**src/rtl/parity_stream.sv**
```systemverilog
// -----------------------------------------------------------------------------
// parity_stream
//
// Accumulates parity over a framed stream of data beats and presents one
// result per frame:
//   * row parity    - XOR of every bit of every beat (optionally inverted)
//   * column parity - bitwise XOR of all beats
//   * beat count    - saturating at 2^CNT_W-1
//   * error flag    - row parity compared against an expected value
//
// The frame result is registered on the last beat and held until it is
// consumed. While a result is held the input side is stalled (in_ready=0),
// so at least two cycles separate consecutive frame results.
//
// Parameters
//   WIDTH  data beat width in bits (>= 1)
//   CNT_W  beat counter width in bits (>= 1)
//   ODD    parity sense: 0 = even, 1 = odd
//
// Compile-time option
//   PARITY_STREAM_ERR_EN  when defined, out_err is registered on the last
//                         beat as (row parity ^ ODD) != in_exp. When not
//                         defined, in_exp is accepted but ignored and out_err
//                         is tied to 0.
//
// Ports
//   clk         single clock, rising edge
//   rst         asynchronous, active-high reset
//   in_valid    beat offered
//   in_ready    beat can be accepted (high unless a result is held)
//   in_data     beat payload
//   in_last     final beat of frame
//   in_exp      expected frame parity, qualified with the last beat
//   out_valid   frame result available
//   out_ready   frame result consumed
//   out_parity  frame row parity bit
//   out_col     column parity (XOR of all beats)
//   out_beats   saturated beat count of the frame
//   out_err     parity mismatch flag
// -----------------------------------------------------------------------------
module parity_stream #(
  parameter int WIDTH = 8,
  parameter int CNT_W = 4,
  parameter bit ODD   = 1'b0
) (
  input  logic             clk,
  input  logic             rst,
  input  logic             in_valid,
  output logic             in_ready,
  input  logic [WIDTH-1:0] in_data,
  input  logic             in_last,
  input  logic             in_exp,
  output logic             out_valid,
  input  logic             out_ready,
  output logic             out_parity,
  output logic [WIDTH-1:0] out_col,
  output logic [CNT_W-1:0] out_beats,
  output logic             out_err
);

  localparam logic [CNT_W-1:0] CNT_MAX = {CNT_W{1'b1}};

  typedef enum logic [1:0] {
    IDLE = 2'd0,  // no beat held
    ACC  = 2'd1,  // at least one beat, last beat not yet seen
    DONE = 2'd2   // frame result held
  } state_t;

  state_t state;
  state_t state_nxt;

  // Running accumulators for the frame in progress.
  logic             row_acc;
  logic [WIDTH-1:0] col_acc;
  logic [CNT_W-1:0] count;

  // Accumulator values after folding in the current beat.
  logic             row_base;
  logic [WIDTH-1:0] col_base;
  logic [CNT_W-1:0] cnt_base;
  logic             row_nxt;
  logic [WIDTH-1:0] col_nxt;
  logic [CNT_W-1:0] cnt_nxt;

  logic accept;       // beat taken this cycle
  logic accept_last;  // last beat of a frame taken this cycle
  logic consume;      // held result handed off this cycle

  // ---------------------------------------------------------------------------
  // Handshakes
  // ---------------------------------------------------------------------------
  assign in_ready    = (state != DONE);
  assign accept      = in_valid & in_ready;
  assign accept_last = accept & in_last;
  assign consume     = (state == DONE) & out_ready;

  // ---------------------------------------------------------------------------
  // State register
  // ---------------------------------------------------------------------------
  // NOTE: sequential state uses non-blocking (<=) so every register samples
  // the pre-edge values of the others, independent of block ordering.
  always_ff @(posedge clk or posedge rst) begin
    if (rst) begin
      state <= IDLE;
    end else begin
      state <= state_nxt;
    end
  end

  // ---------------------------------------------------------------------------
  // Next-state logic
  // ---------------------------------------------------------------------------
  // NOTE: state_nxt is given a default before the case so that no path
  // leaves it unassigned, which would otherwise infer a latch.
  always_comb begin
    state_nxt = state;
    unique case (state)
      IDLE, ACC: begin
        if (accept) begin
          state_nxt = in_last ? DONE : ACC;
        end
      end
      DONE: begin
        if (out_ready) begin
          state_nxt = IDLE;
        end
      end
      default: state_nxt = IDLE;
    endcase
  end

  // ---------------------------------------------------------------------------
  // Accumulator update
  // ---------------------------------------------------------------------------
  // In IDLE the accumulators are treated as zero, so a new frame always
  // starts clean even if stale values were left in the registers.
  always_comb begin
    row_base = 1'b0;
    col_base = '0;
    cnt_base = '0;
    if (state != IDLE) begin
      row_base = row_acc;
      col_base = col_acc;
      cnt_base = count;
    end

    row_nxt = row_base ^ (^in_data);
    col_nxt = col_base ^ in_data;
    cnt_nxt = (cnt_base == CNT_MAX) ? cnt_base : cnt_base + CNT_W'(1);
  end

  // NOTE: every register, data as well as control, has an async reset value
  // so a reset mid-frame leaves nothing behind for the next frame.
  always_ff @(posedge clk or posedge rst) begin
    if (rst) begin
      row_acc <= 1'b0;
      col_acc <= '0;
      count   <= '0;
    end else if (accept) begin
      row_acc <= row_nxt;
      col_acc <= col_nxt;
      count   <= cnt_nxt;
    end else if (consume) begin
      row_acc <= 1'b0;
      col_acc <= '0;
      count   <= '0;
    end
  end

  // ---------------------------------------------------------------------------
  // Result registers
  // ---------------------------------------------------------------------------
  // Results are loaded from the post-beat accumulator values so the frame
  // result is visible the cycle after the last beat. On consumption only
  // out_valid drops; the data fields keep their last values.
  always_ff @(posedge clk or posedge rst) begin
    if (rst) begin
      out_valid  <= 1'b0;
      out_parity <= 1'b0;
      out_col    <= '0;
      out_beats  <= '0;
    end else if (accept_last) begin
      out_valid  <= 1'b1;
      out_parity <= row_nxt ^ ODD;
      out_col    <= col_nxt;
      out_beats  <= cnt_nxt;
    end else if (consume) begin
      out_valid  <= 1'b0;
    end
  end

`ifdef PARITY_STREAM_ERR_EN
  // Error flag is captured with the parity bit, from in_exp of the last beat.
  always_ff @(posedge clk or posedge rst) begin
    if (rst) begin
      out_err <= 1'b0;
    end else if (accept_last) begin
      out_err <= (row_nxt ^ ODD) != in_exp;
    end
  end
`else
  // Error checking compiled out: in_exp is kept on the port but unused.
  logic unused_in_exp;
  assign unused_in_exp = in_exp;
  assign out_err       = 1'b0;
`endif

endmodule
```
**config.mk**
```make
export PLATFORM = asap7
export DESIGN_NAME = parity_stream
export DESIGN_NICKNAME = d
export VERILOG_FILES = /design/src/rtl/parity_stream.sv
export SDC_FILE = /design/constraint.sdc
export NUM_CORES = 1
export LEC_CHECK = 0
export BUFFER_PORTS_ARGS = -buffer_cell BUFx2_ASAP7_75t_R
export CORE_MARGIN = 1.2
export CORE_UTILIZATION = 28
export CORNER = TC
export DETAILED_ROUTE_END_ITERATION = 8
export SKIP_LAST_GASP = 1
export SLEW_MARGIN = 20
export SYNTH_ARGS = -nofsm -noshare
export SYNTH_HDL_FRONTEND = slang
export SYNTH_SLANG_ARGS = --single-unit
```
**constraint.sdc**
```tcl
# times in ps, capacitances in fF
create_clock -name clk -period 320 [get_ports clk]
set_clock_uncertainty 5 [all_clocks]
set_input_delay 48 -clock clk [delete_from_list [all_inputs] [get_ports clk]]
set_output_delay 48 -clock clk [all_outputs]
set_load 1 [all_outputs]
```
==> metrics, run 1 <==
Crit path buffers/inverters=3; Root Buffer Master=BUFx2; most frequent standard cell in the layout excluding fill and tap cells=BUFx2; worst-path cell chain=INVx1 > AND2x2 > INVx1 > BUFx2; DR DRC count=0; sequential cell area fraction in the yosys report=between 40% and 50%; diode count=0; pin count of the biggest net entering global routing=30; Critical R2R Launch=state[0]; worst slew margin relative to its limit=69.1%; fin worst setup slack=46.9 ps; required arrival time at the worst endpoint=267 ps; Routed WL per cell=1.52 um; wire length of the first global-routing pass=~700 um; Final period util=85.3%; worst min-delay path startpoint=out_ready; slowest cell on the critical path=DFFASRHQNx1; Leak Pwr=16.7 nW; count of nets left with antenna violations after detail routing=0; standard cell area after detailed placement=27.6 um^2; simple logic cell fraction of the synthesized area=8.81%; CP Class=register to primary output; final hold violations=0; count of routing violations after the opening detailed-route iteration=31; Reg power frac=40.8%; DIE WIDTH=~11 um; Layout area overhead=24.8%; Primary FF master, synth=DFFASRHQNx1; distinct cell type count of the synthesized netlist=27; die height=11.4 um; status=completed; Max Clock Freq=3660 MHz; depth of the CTS H-tree=2; number of I/O port buffers=27; max-slew violation count=0; Comb power frac=35.6%; number of buffers inserted to repair setup after CTS=0; layout cell share with drive strength beyond 1=between 30% and 40%; reg-to-reg critical path endpoint=row_acc; number of core rows=32; top library cells by usage in the layout, fill and taps aside=34 x BUFx2, 29 x DFFASRHQNx1, 29 x TIEHIx1; Core Util, Final=36.8%; detailed-routing iteration count for the pre-antenna-repair pass=4; worst hold path type=input port to register; CP arrival=between 200 and 250 ps; overall global routing resource usage=4.11%; post-CTS resize count=0; weighted congestion at the end of routability-driven global placement=0.529; clock share of power=23.6%; area of the die=131 um^2; via count of the first global-routing pass=1458; worst slack at placement=53.7 ps; internal portion of total power=0.237 mW; largest fanout of any net on the critical path=7; total wire length after detailed routing=416 um; final design area excluding fillers=28.5 um^2; Worst path max stage delay=82 ps; hold-critical path endpoint=state[1]; starting density of the core=29.5%; area share of fa/ha/maj cells after synthesis=0%; synthesized area per cell=0.154 um^2; compound-cell area share of the yosys netlist=23.4%; Netlist Area Pre-Place=22.8 um^2; crit start category=register; Detailed Place HPWL=just over 300 um; final hold slack=15.6 ps; Final #Nets=between 200 and 250; Sinks on Clock Net=29; cell depth of the worst hold path=3; number of buffers added by the clock tree synthesis step=5; I/O pins=30; Placeable Area=77.4 um^2; CTS tree=done; combinational family with the most area after synthesis=compound AO/OA/AOI/OAI gates; total number of vias=approximately 1500; TNS Setup=0 ps; post-DR vias/cell=5.50; CP endpoint kind=primary output; grt total ovfl=0; max-cap viol count=0; power density over cell area=12300 nW/um^2; net switching power figure=around 0.11 mW; switching portion of total power=32.1%; most prevalent standard cell on the critical path=INVx1; setup-violating endpoint count in the final report=0; flip-flop and latch count after synthesis=29; Clock Pin Slew Worst Setup and Hold Paths=30 ps; CP top delay family=flip-flops; Async SR Flop Fraction=100%; xor/xnor share of the synthesized area=11.6%; final period demand of the worst path=273 ps; actual slew at the worst max-slew pin=99.0 ps; setup slack of the most critical reg-to-reg path=50 ps; count of warnings emitted by yosys=1; gate count after technology mapping=between 100 and 150; Max clock buf depth=2; Register-to-Register Path Depth=5; unrepaired setup endpoints after global routing=false; Peak supply drop=roughly 2.9 mV; latest clock arrival within the worst-skew pair=50 ps
==> synth_stat cells (5+ instances only) <==
cell type / number / area share [%]
AND2x2: 5 / 1.9
XNOR2x2: 10 / 7.0
AO21x2: 9 / 4.0
AO32x1: 9 / 4.6
DFFASRHQNx1: 29 / 48
XNOR2x1: 5 / 3.8
AO22x1: 7 / 4.0
NOR2x1: 9 / 3.4
AO21x1: 7 / 2.7
INVx1: 25 / 4.8
==> worst max-delay path by stage <==
| stage | startpoint | end | slack [ps] | cells after the start |
|---|---|---|---|---|
| floorplan | state[0] | count[0] | 80 | 6 |
| global placement | state[0] | row_acc | 52 | 5 |
| detailed placement | state[0] | col_acc[6] | 54 | 5 |
| CTS | state[1] | in_ready | 42 | 4 |
| global route | state[1] | in_ready | 31 | 4 |
| finish | state[1] | in_ready | 47 | 4 |
==> repair_timing <==
| action | 4_1_cts | 5_1_grt |
|---|---|---|
| endpoints found under the setup margin | 0 | 0 |
| hold endpoints to repair | 1 | 0 |
| hold buffers | 1 | 0 |
==> through the flow <==
| step | power [mW] | cells |
|---|---|---|
| after global placement | 0.271 | 265 |
| final | 0.350 | 274 |
| after floorplan | 0.243 | 176 |
| after CTS | 0.353 | 274 |
| after global routing | 0.366 | 274 |
| after detailed placement | 0.272 | 265 |
==> worst register-to-register path, delay by kind of cell, from the launching register on <==
kind	cells	stage delay, ps
DFF	1	90
AOI/OAI and AO/OA	4	137
buffers and inverters	1	23
==> cell type report <==
type,count,area [um^2]
Clock buffer,8,0.846
Sequential cell,29,11.0
Tie cell,30,1.31
Inverter,26,1.18
Multi-Input combinational cell,86,10.0
Tap cell,64,1.87
Fill cell,402,48.9
Timing Repair Buffer,31,2.30
==> cells by family (layout without fill, tap and decap cells) <==
kind of cell           after synthesis  count (layout)
AND/OR/NAND/NOR                     23              23
buffers and inverters               31              65
other                                2              30
XOR/XNOR                            16              16
flip-flops                          29              29
AO/OA/AOI/OAI                       47              47
==> per-layer routing <==
metal	vias up	global-route usage [%]	wire, um
M1	578	-	-
M2	860	9.75	182
M3	52	7.13	187
M4	17	2.15	33
M5	0	1.27	14
M6	0	0	0
M7	-	0	0
==> power by group through the flow <==
stage | Sequential, mW | Combinational (mW) | Clock, mW
2_1_floorplan | 0.144 | 0.0995 | 0
3_3_place_gp | 0.146 | 0.125 | 0
3_5_place_dp | 0.146 | 0.126 | 0
4_1_cts | 0.143 | 0.126 | 0.0838
5_1_grt | 0.145 | 0.133 | 0.0872
6_report | 0.143 | 0.125 | 0.0824
==> state kept, by name, indices dropped and copies added (netlist names) <==
| name | cells |
|---|---|
| row_acc | 1 |
| out_parity | 1 |
| col_acc | 8 |
| out_col | 8 |
| out_beats | 4 |
| count | 4 |
| out_valid | 1 |
| state | 2 |
Note: power is estimated with default switching activity, not from simulation.
==> run 2: changes to the inputs <==
- BUFFER_PORTS_ARGS: -buffer_cell BUFx2_ASAP7_75t_R -> -buffer_cell BUFx3_ASAP7_75t_R
- CELL_PAD_IN_SITES_DETAIL_PLACEMENT: unset -> 0
- CELL_PAD_IN_SITES_GLOBAL_PLACEMENT: unset -> 1
- PLACE_DENSITY_LB_ADDON: unset -> 0.1
- REMOVE_ABC_BUFFERS: unset -> 1
==> metrics, run 2 (synthesis gave the netlist of run 1 again) <==
latest clock arrival within the worst-skew pair=49 ps; detailed-routing iteration count for the pre-antenna-repair pass=3; post-DR vias/cell=5.77; standard cell area after detailed placement=27.9 um^2; layout cell share with drive strength beyond 1=33.0%; number of buffers added by the clock tree synthesis step=5; Leak Pwr=17.2 nW; starting density of the core=29.5%; setup-violating endpoint count in the final report=0; Placeable Area=77.4 um^2; Detailed Place HPWL=357 um; Final #Nets=222; total wire length after detailed routing=483 um; worst min-delay path startpoint=out_ready; fillcell total=401; Layout area overhead=25.0%; required arrival time at the worst endpoint=267 ps; Max clock buf depth=2; number of I/O port buffers=27; wire length of the first global-routing pass=around 800 um; unrepaired setup endpoints after global routing=false; total number of vias=1575; routed wl M3=244 um; I/O pins=30; Critical R2R Launch=state[0]; slowest cell on the critical path=DFFASRHQNx1; diode count=0; weighted congestion at the end of routability-driven global placement=0.568; status=completed; Max Clock Freq=3650 MHz; Peak supply drop=2.20 mV; overall global routing resource usage=under 10%; final hold violations=0; most prevalent standard cell on the critical path=INVx1; worst slack at placement=roughly 49 ps; Final period util=85.6%; CP arrival=approximately 220 ps; worst hold path type=input port to register; Worst Setup SP=state[1]; max-slew violation count=0; worst slew margin relative to its limit=56.9%; DIE WIDTH=11.4 um; Sinks on Clock Net=29; count of routing violations after the opening detailed-route iteration=25; worst-path cell chain=INVx1 > AND2x2 > INVx1 > BUFx3; count of nets left with antenna violations after detail routing=0; uppermost metal layer occupied by signal nets=M5; grt total ovfl=0; via count of the first global-routing pass=1560; fin worst setup slack=46.0 ps; M4 layer wire length in the routed design=39 um; number of hold buffers added after cts=1; CP top delay family=flip-flops; Worst path max stage delay=82 ps; Root Buffer Master=BUFx2; CTS tree=done; Clock Pin Slew Worst Setup and Hold Paths=28 ps; Routed WL per cell=1.77 um; top library cells by usage in the layout, fill and taps aside=29 x DFFASRHQNx1, 29 x TIEHIx1, 29 x BUFx3; number of core rows=32; wire length on M2=approximately 180 um; biggest registers after layout=col_acc x8, out_col x8; pin count of the biggest net entering global routing=19; largest fanout of any net on the critical path=7; DR DRC count=0; crit start category=register; power density over cell area=11800 nW/um^2; max-cap viol count=0; number of buffers inserted to repair setup after CTS=0; Power Total=0.336 mW; CP endpoint kind=primary output; area of the die=roughly 130 um^2; depth of the CTS H-tree=2; TNS Setup=0 ps; actual slew at the worst max-slew pin=~140 ps; final period demand of the worst path=274 ps; CP Class=register to primary output; post-CTS resize count=0; die height=11.4 um; Crit path buffers/inverters=3; final design area excluding fillers=28.5 um^2
run 2: worst register-to-register path: cells and delay by family, from the launching register on:
family,cells,stage delay (ps)
AOI/OAI and AO/OA,4,140
DFF,1,88
buffers and inverters,1,24
run 2: routing by layer:
metal	up-vias	global-route usage, %
M2	898	9.22
M3	83	9.98
M7	-	0
M6	0	0
M1	577	-
M5	0	1.61
M4	17	2.24
run 2: worst paths after layout:
check                      slack [ps]  cells after the start            to
setup / recovery                   46                      4      in_ready
hold / removal                     15                      3      state[1]
setup reg to reg                   47                      5       row_acc
hold reg to reg                    50                      1  out_beats[3]
max in group asynchronous         203                      3  out_beats[0]
min in group asynchronous          21                      2    col_acc[3]
run 2: area by class of cell:
| class | count | area, um^2 | area share (%) |
|---|---|---|---|
| sequential | 29 | 11.0 | 38.5 |
| multi-input combinational | 86 | 10.0 | 35.0 |
| timing repair buffer | 30 | 2.61 | 9.14 |
| tap | 64 | 1.87 | 6.54 |
| tie | 30 | 1.31 | 4.60 |
| inverter | 26 | 1.18 | 4.14 |
| clock buffer | 8 | 0.583 | 2.04 |
run 2: per-stage QoR:
stage          hold WS (ps)  std cells  utilization [%]
2_1_floorplan          38.7        171                -
3_3_place_gp           51.7        264             36.0
3_5_place_dp           51.9        264             36.0
4_1_cts                12.5        273             36.9
5_1_grt                10.5        273             36.9
6_report               14.6        273             36.9
run 2: power breakdown:
| part | internal (mW) | switching, mW | leakage, nW | total [mW] |
|---|---|---|---|---|
| logic | 0.0736 | 0.0591 | 11.8 | 0.133 |
| registers | 0.125 | 0.0184 | 4.86 | 0.143 |
| clock network | 0.0250 | 0.0348 | 0.546 | 0.0598 |
==> run 3: changes to the inputs <==
- RECOVER_POWER: unset -> 50
==> metrics, run 3 (synthesis gave the netlist of run 1 again) <==
status=completed; wire length of the first global-routing pass=between 700 and 800 um; area of the die=131 um^2; number of instances in the placed design=approximately 260; max-slew violation count=0; Sinks on Clock Net=29; weighted congestion at the end of routability-driven global placement=0.568; DIE WIDTH=around 11 um; max-cap viol count=0; worst slack at placement=49.0 ps; slowest cell on the critical path=DFFASRHQNx1; top library cells by usage in the layout, fill and taps aside=29 x DFFASRHQNx1, 29 x TIEHIx1, 25 x INVx1; via count of the first global-routing pass=about 1600; actual slew at the worst max-slew pin=138 ps; crit start category=register; final hold slack=roughly 15 ps; post-DR vias/cell=5.78; final period demand of the worst path=274 ps; M4 layer wire length in the routed design=39 um; Layout area overhead=24.5%; detailed-routing iteration count for the pre-antenna-repair pass=3; number of buffers inserted to repair setup after CTS=0; most prevalent standard cell on the critical path=INVx1; number of buffers added by the clock tree synthesis step=5; total number of vias=1578; CP endpoint kind=primary output; Peak supply drop=2.20 mV; Worst path max stage delay=82 ps; Leak Pwr=16.9 nW; worst slew margin relative to its limit=56.9%; count of nets left with antenna violations after detail routing=0; total wire length after detailed routing=between 400 and 500 um; CTS tree=done; number of core rows=32; diode count=0; die height=11.4 um; TNS Setup=0 ps; I/O pins=30; Max Clock Freq=3650 MHz; count of routing violations after the opening detailed-route iteration=23; Max clock buf depth=2; unrepaired setup endpoints after global routing=false; CP Class=register to primary output; biggest registers after layout=col_acc x8, out_col x8; Root Buffer Master=BUFx2; grt total ovfl=0; setup-violating endpoint count in the final report=0; required arrival time at the worst endpoint=267 ps; layout cell share with drive strength beyond 1=33.0%; overall global routing resource usage=4.74%; pin count of the biggest net entering global routing=19; Final period util=85.6%; wire length on M2=183 um; Power Total=0.334 mW; fillcell total=between 400 and 500; worst-path cell chain=INVx1 > AND2x2 > INVx1 > BUFx3; largest fanout of any net on the critical path=7; worst hold path type=input port to register; Detailed Place HPWL=357 um; number of I/O port buffers=27; final hold violations=0; Routed WL per cell=1.78 um; CP arrival=221 ps; Clock Pin Slew Worst Setup and Hold Paths=28 ps; routed wl M3=245 um; starting density of the core=29.5%; Finished Layout Cells=roughly 270; fin worst setup slack=46.0 ps; Final #Nets=approximately 220; Placeable Area=~77 um^2; depth of the CTS H-tree=2; power density over cell area=11700 nW/um^2; DR DRC count=0; latest clock arrival within the worst-skew pair=49 ps
## run 3: power breakdown
group	leakage, nW	internal (mW)	switching, mW
sequential	4.86	0.125	0.0184
combinational	11.5	0.0717	0.0590
clock	0.546	0.0250	0.0349
total	16.9	0.221	0.112
## run 3: layer usage
layer | global-route usage, % | part of all wire, %
M7 | 0 | 0
M6 | 0 | 0
M5 | 1.61 | 3.7
M4 | 2.24 | 8.0
M3 | 9.98 | 50
M2 | 9.22 | 38
## run 3: critical path: cells and delay by family (launching register included)
family | cells | cell delay [ps]
DFF | 1 | 82
buffers and inverters | 3 | 61
and+or+nand+nor | 1 | 27
## run 3: area by class of cell
cell class	count	area, um^2	area share, %
sequential	29	11.0	38.6
multi-input combinational	86	10.0	35.2
inverter	26	1.18	4.15
tap	64	1.87	6.56
timing repair buffer	30	2.51	8.82
tie	30	1.31	4.61
clock buffer	8	0.583	2.05
## run 3: path summary, 6_finish.rpt
check                              from            to  cells past startpoint  slack [ps]
max                            state[1]      in_ready                      4          46
min                           out_ready      state[1]                      3          15
max reg2reg                    state[0]       row_acc                      5          47
min reg2reg                out_beats[3]  out_beats[3]                      1          50
max in group asynchronous           rst  out_beats[0]                      3         191
min in group asynchronous           rst    col_acc[3]                      2          22
## run 3: through the flow
step                      utilization [%]  area [um^2]
after floorplan                         -         23.5
after global placement               36.0         27.9
after detailed placement             36.0         27.9
after CTS                            36.9         28.5
after global routing                 36.7         28.4
final                                36.7         28.4
## run 3: what timing repair did
item / 4_1_cts / 5_1_grt
gates resized for setup: 0 / 0
hold buffers: 1 / 0
hold endpoints to repair: 1 / 0
